$ cat src/rtl/aes128_package.sv
// Shared GF(2^2)/GF(2^4) tower-field types and helpers for the AES S-box datapath.
// Normal-basis nibbles: bv2_t bit0 = W coefficient, bit1 = W^2 coefficient.
package aes128_package;

  typedef logic [1:0] bv2_t;

  typedef struct packed {
    bv2_t hi;
    bv2_t lo;
  } bv4_t;

  localparam bv4_t BV4_ONE = 4'hF;

  // x^2 * N with N = W^2
  function automatic bv2_t sq_scl_bv2(input bv2_t x);
    return {x[1], x[0] ^ x[1]};
  endfunction

  // x^-1 = x^2 in GF(2^2); squaring is a coefficient swap in normal basis
  function automatic bv2_t inv_bv2(input bv2_t x);
    return {x[0], x[1]};
  endfunction

endpackage

$ cat src/rtl/bv2_mul.sv
// GF(2^2) normal-basis multiplier; purely combinational, no handshake.
module bv2_mul
  import aes128_package::*;
(
  input  logic [1:0] a,
  input  logic [1:0] b,
  output logic [1:0] y
);

  logic e;

  assign e = (a[1] ^ a[0]) & (b[1] ^ b[0]);
  assign y = {e ^ (a[1] & b[1]), e ^ (a[0] & b[0])};

endmodule

$ cat src/rtl/bv4_inv_core.sv
// One GF(2^4) inverter lane, split at the gamma register: gamma half from x,
// output half from the registered gamma and operand. Combinational only.
module bv4_inv_core
  import aes128_package::*;
(
  input  logic [3:0] x,
  output logic [1:0] gamma,
  input  logic [3:0] x_q,
  input  logic [1:0] gamma_q,
  output logic [3:0] y
);

  bv4_t xi;
  bv4_t xq;
  bv2_t hl_prod;
  bv2_t ginv;
  bv2_t y_hi;
  bv2_t y_lo;

  assign xi = x;
  assign xq = x_q;

  bv2_mul u_mul_gamma (.a(xi.hi), .b(xi.lo), .y(hl_prod));
  assign gamma = sq_scl_bv2(xi.hi ^ xi.lo) ^ hl_prod;

  assign ginv = inv_bv2(gamma_q);

  bv2_mul u_mul_hi (.a(ginv), .b(xq.lo), .y(y_hi));
  bv2_mul u_mul_lo (.a(ginv), .b(xq.hi), .y(y_lo));

  assign y = {y_hi, y_lo};

endmodule

$ cat src/rtl/bv4_inv_pipe.sv
// Multi-lane GF(2^4) inverter, two register stages, latency 2, full throughput.
// Valid/ready per stage: a stalled stage holds; out_ready = !valid_1 || stage 2 can move.
module bv4_inv_pipe
  import aes128_package::*;
#(
  parameter int LANES = 4
) (
  input  logic                 in_clk,
  input  logic                 in_rst_n,
  input  logic                 in_valid,
  output logic                 out_ready,
  input  logic [4*LANES-1:0]   in_data,
  output logic                 out_valid,
  input  logic                 in_ready,
  output logic [4*LANES-1:0]   out_data
);

  logic                 s1_vld;
  logic [2*LANES-1:0]   s1_gamma;
  logic [4*LANES-1:0]   s1_x;
  logic                 s2_vld;
  logic [4*LANES-1:0]   s2_dat;

  logic [2*LANES-1:0]   gamma_c;
  logic [4*LANES-1:0]   y_c;
  logic                 rdy1;
  logic                 rdy2;

  for (genvar i = 0; i < LANES; i++) begin : g_lane
    bv4_inv_core u_core (
      .x       (in_data[4*i +: 4]),
      .gamma   (gamma_c[2*i +: 2]),
      .x_q     (s1_x[4*i +: 4]),
      .gamma_q (s1_gamma[2*i +: 2]),
      .y       (y_c[4*i +: 4])
    );
  end

  assign rdy2      = !s2_vld || in_ready;
  assign rdy1      = !s1_vld || rdy2;
  assign out_ready = rdy1;
  assign out_valid = s2_vld;
  assign out_data  = s2_dat;

  // Data registers load whenever their stage is ready; contents are ignored while valid is low.
  always_ff @(posedge in_clk or negedge in_rst_n) begin
    if (!in_rst_n) begin
      s1_vld   <= 1'b0;
      s1_gamma <= '0;
      s1_x     <= '0;
      s2_vld   <= 1'b0;
      s2_dat   <= '0;
    end else begin
      if (rdy1) begin
        s1_vld   <= in_valid;
        s1_gamma <= gamma_c;
        s1_x     <= in_data;
      end
      if (rdy2) begin
        s2_vld <= s1_vld;
        s2_dat <= y_c;
      end
    end
  end

endmodule

$ cat config.mk
export PLATFORM = asap7
export DESIGN_NAME = bv4_inv_pipe
export DESIGN_NICKNAME = d
export VERILOG_FILES = /design/src/rtl/aes128_package.sv /design/src/rtl/bv2_mul.sv /design/src/rtl/bv4_inv_core.sv /design/src/rtl/bv4_inv_pipe.sv
export SDC_FILE = /design/constraint.sdc
export NUM_CORES = 1
export LEC_CHECK = 0
export CAP_MARGIN = 20
export CORE_ASPECT_RATIO = 0.8
export CORE_MARGIN = 1
export CORE_UTILIZATION = 45
export CORNER = TC
export DETAILED_ROUTE_END_ITERATION = 16
export DONT_BUFFER_PORTS = 1
export GPL_ROUTABILITY_DRIVEN = 0
export PLACE_DENSITY = 0.65
export SYNTH_ARGS = -nofsm -noshare
export SYNTH_HDL_FRONTEND = slang
export SYNTH_HIERARCHICAL = 1
export SYNTH_MINIMUM_KEEP_SIZE = 0
export SYNTH_SLANG_ARGS = --single-unit
$ cat constraint.sdc
# times in ps, capacitances in fF
create_clock -name in_clk -period 200 [get_ports in_clk]
set_input_delay 40 -clock in_clk [delete_from_list [all_inputs] [get_ports in_clk]]
set_output_delay 40 -clock in_clk [all_outputs]
set_load 2 [all_outputs]
==> results of run 1 <==
==> sequential cells by signal (all words and copies together) (netlist names) <==
register	flops
s1_vld	1
s1_gamma	8
out_data	16
out_valid	1
s1_x	16
==> timing repair <==
item	4_1_cts	5_1_grt
gates cloned	6	0
hold endpoints to repair	68	1
pin swaps	13	7
hold buffers	35	1
endpoints found under the setup margin	18	42
setup buffers	4	3
resized for setup	15	8
==> routing by layer <==
| layer | share of wire [%] | track usage, % | vias to the layer above |
|---|---|---|---|
| M7 | 0 | 0 | - |
| M2 | 43 | 19.1 | 1863 |
| M4 | 9.1 | 1.85 | 23 |
| M6 | 0 | 0 | 0 |
| M3 | 45 | 13.5 | 168 |
| M5 | 2.3 | 1.72 | 0 |
| M1 | - | - | 1422 |
==> cell families (layout without fill, tap and decap cells) <==
family | after synthesis | in the layout | synth area share (%)
buffers and inverters | 118 | 184 | 13.0
AOI/OAI and AO/OA | 105 | 105 | 24.9
and+or+nand+nor | 99 | 100 | 21.6
DFF | 42 | 42 | 33.3
xor gates and xnor gates | 20 | 20 | 7.20
other | 1 | 42 | 0.0915
==> per-stage QoR <==
step	utilization, %	area (µm²)	setup WS [ps]
5_1_grt	56.2	57.4	-42.1
3_5_place_dp	51.7	52.8	-14.9
4_1_cts	56.2	57.3	-45.1
2_1_floorplan	-	49.8	-4.72
3_3_place_gp	51.7	52.8	-12.3
6_report	56.2	57.4	-35.3
==> area by class of cell <==
class	count	area (µm²)
fillers	578	44.6
multi-input cells	225	25.8
flip-flops and latches	42	15.9
repair buffers	70	5.89
inverters	102	4.87
well taps	66	1.92
tie cells	42	1.84
clock buffers	7	0.787
repair inverters	4	0.233
clock inverters	1	0.102
==> placed cells by master (no fill, tap or decap), drive strengths merged, types with 16 or more instances in the layout <==
cell type,Yosys,routed
TIEHI,1,42
OR4,24,24
OA21,16,16
INV,102,107
AND2,36,36
XNOR2,20,20
AO21,40,40
DFFASRHQN,42,42
AO221,24,24
OAI21,25,25
BUF,16,77
==> path summary, 6_finish.rpt <==
kind / start / end / slack [ps] / cells past startpoint
setup reg to reg: s1_gamma[3]$_DFFE_PN0P_ / out_data[4]$_DFFE_PN0P_ / -22 / 6
hold reg to reg: s1_x[4]$_DFFE_PN0P_ / s1_x[4]$_DFFE_PN0P_ / 69 / 2
hold / removal: in_ready / out_data[8]$_DFFE_PN0P_ / 5 / 2
max in group asynchronous: in_rst_n / out_data[5]$_DFFE_PN0P_ / 146 / 1
setup / recovery: out_valid$_DFFE_PN0P_ / out_valid / -35 / 3
min in group asynchronous: in_rst_n / s1_x[14]$_DFFE_PN0P_ / 15 / 1
==> power breakdown <==
| part | internal (W) | switching (W) | total (W) |
|---|---|---|---|
| Combinational | 0.000234 | 0.000224 | 0.000459 |
| Sequential | 0.000279 | 0.0000299 | 0.000309 |
| Clock | 0.0000743 | 0.0000839 | 0.000158 |
==> results.sh, run 1 <==
export IMPL_crit_fanout=4
export IMPL_start_util_pct=46.9
export IMPL_hold_ws_ps=5.15
export IMPL_drt_iter0_markers=153
export IMPL_vias_per_cell=6.22
export IMPL_worstPathArrival_ps=195
export IMPL_cp_data_required_time_ps=160
export IMPL_diodes=0
export IMPL_post_route_min_period_ps=235
export IMPL_setup_violations_final=30
export IMPL_track_usage_pct=7.36
export IMPL_core_area_um2=102
export IMPL_crit_slowest_cell="DFFASRHQNx1"
export IMPL_drv_slew=0
export IMPL_synth_top_cell_area_share_pct=33.3
export IMPL_status="complete, but fails checks"
export IMPL_hpwlAfterDp_um=598
export IMPL_fin_nets=512
export IMPL_numCtsBuffers=5
export IMPL_fmax_mhz=4250
export IMPL_io_pins=38
export IMPL_yosysTopAreaCell="DFFASRHQNx1"
export IMPL_syn_area_um2=47.8
export IMPL_final_hold_violation_count=0
export IMPL_rsz0062_at_grt="yes"
export IMPL_synth_cell_types=22
export IMPL_path_clk_slew_ps=26
export IMPL_cts_root_buf="BUFx4"
export IMPL_syn_inst=385
export IMPL_cts_buffer_depth=2
export IMPL_violations="setup timing"
export IMPL_hold_path_class="in2reg"
export IMPL_setup_tns_ps=-501
export IMPL_vias=3476
export IMPL_setup_worst_path_class="reg2out"
export IMPL_yosys_register_bits=42
export IMPL_dieArea_um2=152
export IMPL_total_power_w=0.000925
export IMPL_synthArstFlopShare_pct=100
export IMPL_timing_max_cap_violations=0
export IMPL_drc=0
export IMPL_slew_headroom_pct=41.7
export IMPL_syn2layout_area_growth_pct=20.0
export IMPL_netlist_top_cells_area="DFFASRHQNx1 33%, INVx1 9.2%, AO221x2 8.0%, AO21x1 7.3%, OAI21x1 6.1%"
export IMPL_wl_per_cell_um=1.55
export IMPL_ys_seq_area_share_pct=33.3
export IMPL_p_per_area_mw_per_mm2=16100
export IMPL_cts_tree="built"
export IMPL_yosysMostFrequentCell="INVx1"
export IMPL_period_share_pct=118
export IMPL_tightest_slew_ps=186
export IMPL_wl_m3_um=393
export IMPL_path_cells="BUFx6f, INVx3, BUFx6f"
export IMPL_synth_common_cells="101 x INVx1, 42 x DFFASRHQNx1, 40 x AO21x1, 25 x OAI21x1"
export IMPL_firstDrtPassIters=4
export IMPL_cp_num_buf_inv=3
export IMPL_htree_levels=2
export IMPL_insertion_delay_ps=57
export IMPL_worstSetupStartpointType="flip-flop"
export IMPL_grt_pass1_wl_mm=1.48
export IMPL_finalClockSkew_ps=4.30
export IMPL_dpl_cell_count=505
export IMPL_ys_flop_type="DFFASRHQNx1"
export IMPL_postLayoutSetupSlackWorst_ps=-35.3
export IMPL_ys_warn_count=48
export IMPL_wl_m4_um=79
export IMPL_p_leak_nw=40.1
export IMPL_drive_gt1_share_pct=41.2
export IMPL_slowest_delay_ps=85
export IMPL_die_w_um=13.5
export IMPL_die_h_um=11.2
export IMPL_syn_area_per_cell_um2=0.124
export IMPL_ant_nets=0
export IMPL_numPortBuffers=0
export IMPL_grt_pass1_vias=3274
export IMPL_crit_path_end_kind="primary output"
export IMPL_grt_start_max_net_pins=43
export IMPL_core_rowCount=33
export IMPL_wl_m2_um=375
export IMPL_ir_drop_uv=3690
export IMPL_stdcell_count=559
export IMPL_drt_wl_total_um=869
export IMPL_grt_overflow=0
export IMPL_clock_sinks=42
export IMPL_critPathTopFamily="flip-flops"
export IMPL_critPathMostFrequentCell="BUFx6f"
No activity file was read; power rests on OpenSTA's default activity.
==> run 2: changes to the inputs <==
Settings changed: SYNTH_HIERARCHICAL 1 to default, SYNTH_MINIMUM_KEEP_SIZE 0 to default.
==> results.sh, run 2 <==
export IMPL_wl_per_cell_um=1.56
export IMPL_core_area_um2=82.2
export IMPL_grt_pass1_vias=2616
export IMPL_syn_area_per_cell_um2=0.133
export IMPL_syn2layout_area_growth_pct=31.3
export IMPL_synth_common_cells="48 x INVx1, 42 x DFFASRHQNx1, 38 x AO21x1, 29 x NOR2x1, 21 x OR3x1"
export IMPL_die_h_um=10.2
export IMPL_syn_inst=283
export IMPL_cp_data_required_time_ps=160
export IMPL_yosys_register_bits=42
export IMPL_final_hold_violation_count=0
export IMPL_fmax_mhz=4090
export IMPL_ir_drop_uv=5120
export IMPL_grt_overflow=0
export IMPL_cts_buffer_depth=2
export IMPL_grt_start_max_net_pins=43
export IMPL_stdcell_count=458
export IMPL_slew_headroom_pct=43.3
export IMPL_ys_warn_count=1
export IMPL_start_util_pct=45.8
export IMPL_p_per_area_mw_per_mm2=14300
export IMPL_finalClockSkew_ps=4.97
export IMPL_postLayoutSetupSlackWorst_ps=-44.8
export IMPL_setup_violations_final=30
export IMPL_worstPathArrival_ps=205
export IMPL_yosysMostFrequentCell="INVx1"
export IMPL_period_share_pct=122
export IMPL_setup_tns_ps=-615
export IMPL_tightest_slew_ps=181
export IMPL_synth_cell_types=27
export IMPL_final_common_cell="INVx1"
export IMPL_netlist_top_cells_area="DFFASRHQNx1 42%, AO21x1 8.8%, NOR2x1 6.7%, INVx1 5.6%, OR3x1 4.9%"
export IMPL_post_route_min_period_ps=245
export IMPL_hpwlAfterDp_um=504
export IMPL_htree_levels=2
export IMPL_fin_nets=417
export IMPL_placed_cell_area_um2=43.7
export IMPL_drc=0
export IMPL_drv_slew=0
export IMPL_cts_root_buf="BUFx2"
export IMPL_syn_area_um2=37.6
export IMPL_vias_per_cell=6.31
export IMPL_ys_flop_type="DFFASRHQNx1"
export IMPL_drt_iter0_markers=67
export IMPL_hold_path_class="in2reg"
export IMPL_worstSetupStartpointType="flip-flop"
export IMPL_io_pins=38
export IMPL_timing_max_cap_violations=0
export IMPL_die_w_um=12.2
export IMPL_crit_slowest_cell="DFFASRHQNx1"
export IMPL_yosysTopAreaCell="DFFASRHQNx1"
export IMPL_critPathTopFamily="flip-flops"
export IMPL_numPortBuffers=0
export IMPL_path_cells="OR2x6, NOR2x2, INVx6, BUFx6f"
export IMPL_cp_num_buf_inv=2
export IMPL_p_leak_nw=34.8
export IMPL_ys_seq_area_share_pct=42.3
export IMPL_drive_gt1_share_pct=38.4
export IMPL_dieArea_um2=124
export IMPL_track_usage_pct=7.10
export IMPL_setup_worst_path_class="reg2out"
export IMPL_drt_wl_total_um=715
export IMPL_insertion_delay_ps=54
export IMPL_path_clk_slew_ps=38
export IMPL_firstDrtPassIters=2
export IMPL_slowest_delay_ps=71
export IMPL_ant_nets=0
export IMPL_crit_path_end_kind="primary output"
export IMPL_clock_sinks=42
export IMPL_final_cell_mix="46 x INVx1, 42 x DFFASRHQNx1, 42 x TIEHIx1, 38 x AO21x1, 34 x BUFx2"
export IMPL_numCtsBuffers=5
export IMPL_diodes=0
export IMPL_status="complete, but fails checks"
export IMPL_crit_fanout=6
export IMPL_synth_top_cell_area_share_pct=42.3
export IMPL_core_rowCount=30
export IMPL_violations="setup timing"
export IMPL_total_power_w=0.000709
export IMPL_final_area_um2=49.4
export IMPL_vias=2892
export IMPL_synthArstFlopShare_pct=100
export IMPL_rsz0062_at_grt="yes"
export IMPL_grt_pass1_wl_mm=1.15
export IMPL_dpl_cell_count=407
export IMPL_cts_tree="built"
-- run 2: layout make-up --
type                            count  area [µm²]
Fill cell                         446        32.8
Multi-Input combinational cell    183        19.4
Sequential cell                    42        15.9
Timing Repair Buffer               74        7.46
Inverter                           49        2.26
Tie cell                           42        1.84
Tap cell                           60        1.75
Clock buffer                        8       0.816
-- run 2: cells by family after synthesis --
family,after synthesis,share of synthesized area [%]
AOI/OAI and AO/OA,94,27.7
buffers and inverters,57,8.71
DFF,42,42.3
other,1,0.116
and+or+nand+nor,89,21.2
-- run 2: repair_timing --
action / CTS / global route
cloned: 1 / 0
pin swaps: 8 / 6
hold endpoints to repair: 65 / 9
setup buffers: 11 / 5
resized for setup: 22 / 11
setup endpoints to repair: 23 / 35
hold buffers: 21 / 7
-- run 2: path summary, 6_finish.rpt --
path | startpoint | endpoint | slack, ps | depth (start not counted)
hold reg to reg | out_data[1]$_DFFE_PN0P_ | out_data[1]$_DFFE_PN0P_ | 54 | 1
min in group asynchronous | in_rst_n | out_data[4]$_DFFE_PN0P_ | 16 | 1
max in group asynchronous | in_rst_n | s1_x[13]$_DFFE_PN0P_ | 146 | 1
setup / recovery | out_valid$_DFFE_PN0P_ | out_ready | -45 | 4
setup reg to reg | out_valid$_DFFE_PN0P_ | s1_x[5]$_DFFE_PN0P_ | -35 | 8
hold / removal | in_data[10] | s1_x[10]$_DFFE_PN0P_ | 4 | 2
-- run 2: where the power goes --
| part | switching (W) | internal, W |
|---|---|---|
| Clock | 0.0000777 | 0.0000679 |
| Combinational | 0.000133 | 0.000141 |
| Sequential | 0.0000318 | 0.000257 |
-- run 2: stage by stage --
step	setup WS (ps)	hold slack (ps)	util [%]
floorplan	-16.9	18.8	-
global placement	3.44	19.5	53.1
detailed placement	1.36	19.6	53.1
CTS	-45.9	0.157	58.5
global route	-52.1	0.145	60.1
finish	-44.8	4.20	60.1
-- run 2: per-layer routing --
metal	part of all wire (%)	wire length (µm)	GRT usage (%)
M2	37	261	15.5
M3	49	348	14.7
M4	10	75	2.25
M5	4.1	29	2.04
M6	0	0	0
M7	0	0	0
==> run 3: changes to the inputs <==
Settings changed: SETUP_SLACK_MARGIN from default to 40.0.
==> results.sh, run 3 (synthesis gave the netlist of run 2 again) <==
export IMPL_status="complete, but fails checks"
export IMPL_violations="setup timing"
export IMPL_rsz0062_at_grt="yes"
export IMPL_drt_iter0_markers=77
export IMPL_io_pins=38
export IMPL_crit_fanout=5
export IMPL_seqCellArea_um2=15.9
export IMPL_die_w_um=12.2
export IMPL_grt_start_max_net_pins=43
export IMPL_grt_pass1_wl_mm=1.26
export IMPL_cts_buffer_depth=2
export IMPL_hold_path_class="in2reg"
export IMPL_track_usage_pct=7.93
export IMPL_post_route_min_period_ps=243
export IMPL_wl_m2_um=276
export IMPL_dieArea_um2=124
export IMPL_path_clk_slew_ps=36
export IMPL_postLayoutSetupSlackWorst_ps=-43.1
export IMPL_setup_worst_path_class="reg2out"
export IMPL_slew_headroom_pct=42.3
export IMPL_drc=0
export IMPL_setup_violations_final=34
export IMPL_cp_num_buf_inv=2
export IMPL_wl_m3_um=382
export IMPL_ir_drop_uv=5170
export IMPL_p_int_w=0.000461
export IMPL_power_frac_clock_pct=15.6
export IMPL_wl_per_cell_um=1.62
export IMPL_vias=3018
export IMPL_insertion_delay_ps=54
export IMPL_wl_m4_um=80
export IMPL_cp_data_required_time_ps=160
export IMPL_tightest_slew_ps=185
export IMPL_p_sw_w=0.000255
export IMPL_slowest_delay_ps=70
export IMPL_numPortBuffers=0
export IMPL_drv_slew=0
export IMPL_multiInputGateArea_um2=19.6
export IMPL_critPathTopFamily="flip-flops"
export IMPL_seqPwrFrac_pct=40.9
export IMPL_path_cells="OR2x6, NOR2x2, INVx6, BUFx12f"
export IMPL_crit_slowest_cell="DFFASRHQNx1"
export IMPL_crit_path_end_kind="primary output"
export IMPL_drt_wl_total_um=772
export IMPL_grt_pass1_vias=2737
export IMPL_start_util_pct=45.8
export IMPL_placed_cell_area_um2=43.6
export IMPL_top_layer="M5"
export IMPL_cts_root_buf="BUFx2"
export IMPL_final_area_um2=51.7
export IMPL_hpwlAfterDp_um=508
export IMPL_final_hold_violation_count=0
export IMPL_p_per_area_mw_per_mm2=13900
export IMPL_drive_gt1_share_pct=47.1
export IMPL_p_leak_nw=38.1
export IMPL_die_h_um=10.2
export IMPL_core_rowCount=30
export IMPL_switching_share_pct=35.6
export IMPL_fmax_mhz=4110
export IMPL_cts_tree="built"
export IMPL_htree_levels=2
export IMPL_grt_overflow=0
export IMPL_period_share_pct=122
export IMPL_worstSetupStartpointType="flip-flop"
export IMPL_firstDrtPassIters=4
export IMPL_ant_nets=0
export IMPL_nFillCells=442
export IMPL_finalClockSkew_ps=4.28
export IMPL_timing_max_cap_violations=0
export IMPL_syn2layout_area_growth_pct=37.4
export IMPL_total_power_w=0.000716
export IMPL_core_area_um2=82.2
export IMPL_numCtsBuffers=5
export IMPL_vias_per_cell=6.34
export IMPL_clock_sinks=42
export IMPL_worstPathArrival_ps=203
export IMPL_pwr_share_comb_pct=43.4
export IMPL_fin_nets=436
export IMPL_final_cell_mix="42 x DFFASRHQNx1, 42 x TIEHIx1, 39 x BUFx2, 38 x AO21x1, 38 x BUFx3"
export IMPL_diodes=0
[run 3: cell type report]
cell class	instances	area share [%]
Timing Repair Buffer	93	18.5
Sequential cell	42	30.8
Multi-Input combinational cell	183	37.8
Inverter	49	4.96
Clock buffer	7	0.987
Tie cell	42	3.55
Tap cell	60	3.38
[run 3: path summary, 6_finish.rpt]
check,from,depth (start not counted),endpoint,slack [ps]
max,out_valid$_DFFE_PN0P_,4,out_ready,-43
min,in_data[8],2,s1_x[8]$_DFFE_PN0P_,5
max reg2reg,out_valid$_DFFE_PN0P_,8,s1_x[0]$_DFFE_PN0P_,-36
min reg2reg,out_data[2]$_DFFE_PN0P_,2,out_data[2]$_DFFE_PN0P_,73
max in group asynchronous,in_rst_n,1,out_data[12]$_DFFE_PN0P_,146
min in group asynchronous,in_rst_n,1,out_data[9]$_DFFE_PN0P_,18
[run 3: what timing repair did]
action,4_1_cts,5_1_grt
hold buffers,22,10
resized for setup,54,13
setup endpoints to repair,60,60
hold endpoints to repair,66,10
gates cloned,3,0
setup buffers,27,3
pin swaps,14,13
[run 3: metrics by stage]
step / utilization, % / instances / setup TNS (ps) / worst slack, ps / hold slack, ps
after global routing: 62.9 / 476 / -854 / -51.3 / 0.691
after CTS: 61.0 / 463 / -566 / -44.0 / 0.00687
final: 62.9 / 476 / -660 / -43.1 / 5.14
after detailed placement: 53.0 / 404 / 0 / 0.643 / 19.5
after global placement: 53.0 / 404 / 0 / 5.01 / 19.8
after floorplan: - / 324 / -265 / -16.9 / 18.8
[run 3: per-layer routing]
layer,GRT usage (%),vias to the layer above
M1,-,1183
M5,2.42,0
M2,17.5,1637
M7,0,-
M6,0,0
M3,16.3,168
M4,2.51,30
[run 3: worst reg2reg max path: cells and delay by family (launching register included)]
| family | cells | stage delay, ps |
|---|---|---|
| AO/OA/AOI/OAI | 1 | 17 |
| buffers and inverters | 4 | 74 |
| flip-flops | 1 | 70 |
| AND/OR/NAND/NOR | 3 | 59 |
[run 3: power by group through the flow]
stage	Combinational (W)	Sequential [W]	Clock, W
final	0.000311	0.000293	0.000112
after global routing	0.000327	0.000296	0.000121
after CTS	0.000299	0.000293	0.000113
after detailed placement	0.000227	0.000300	0
after global placement	0.000225	0.000300	0
after floorplan	0.000189	0.000301	0
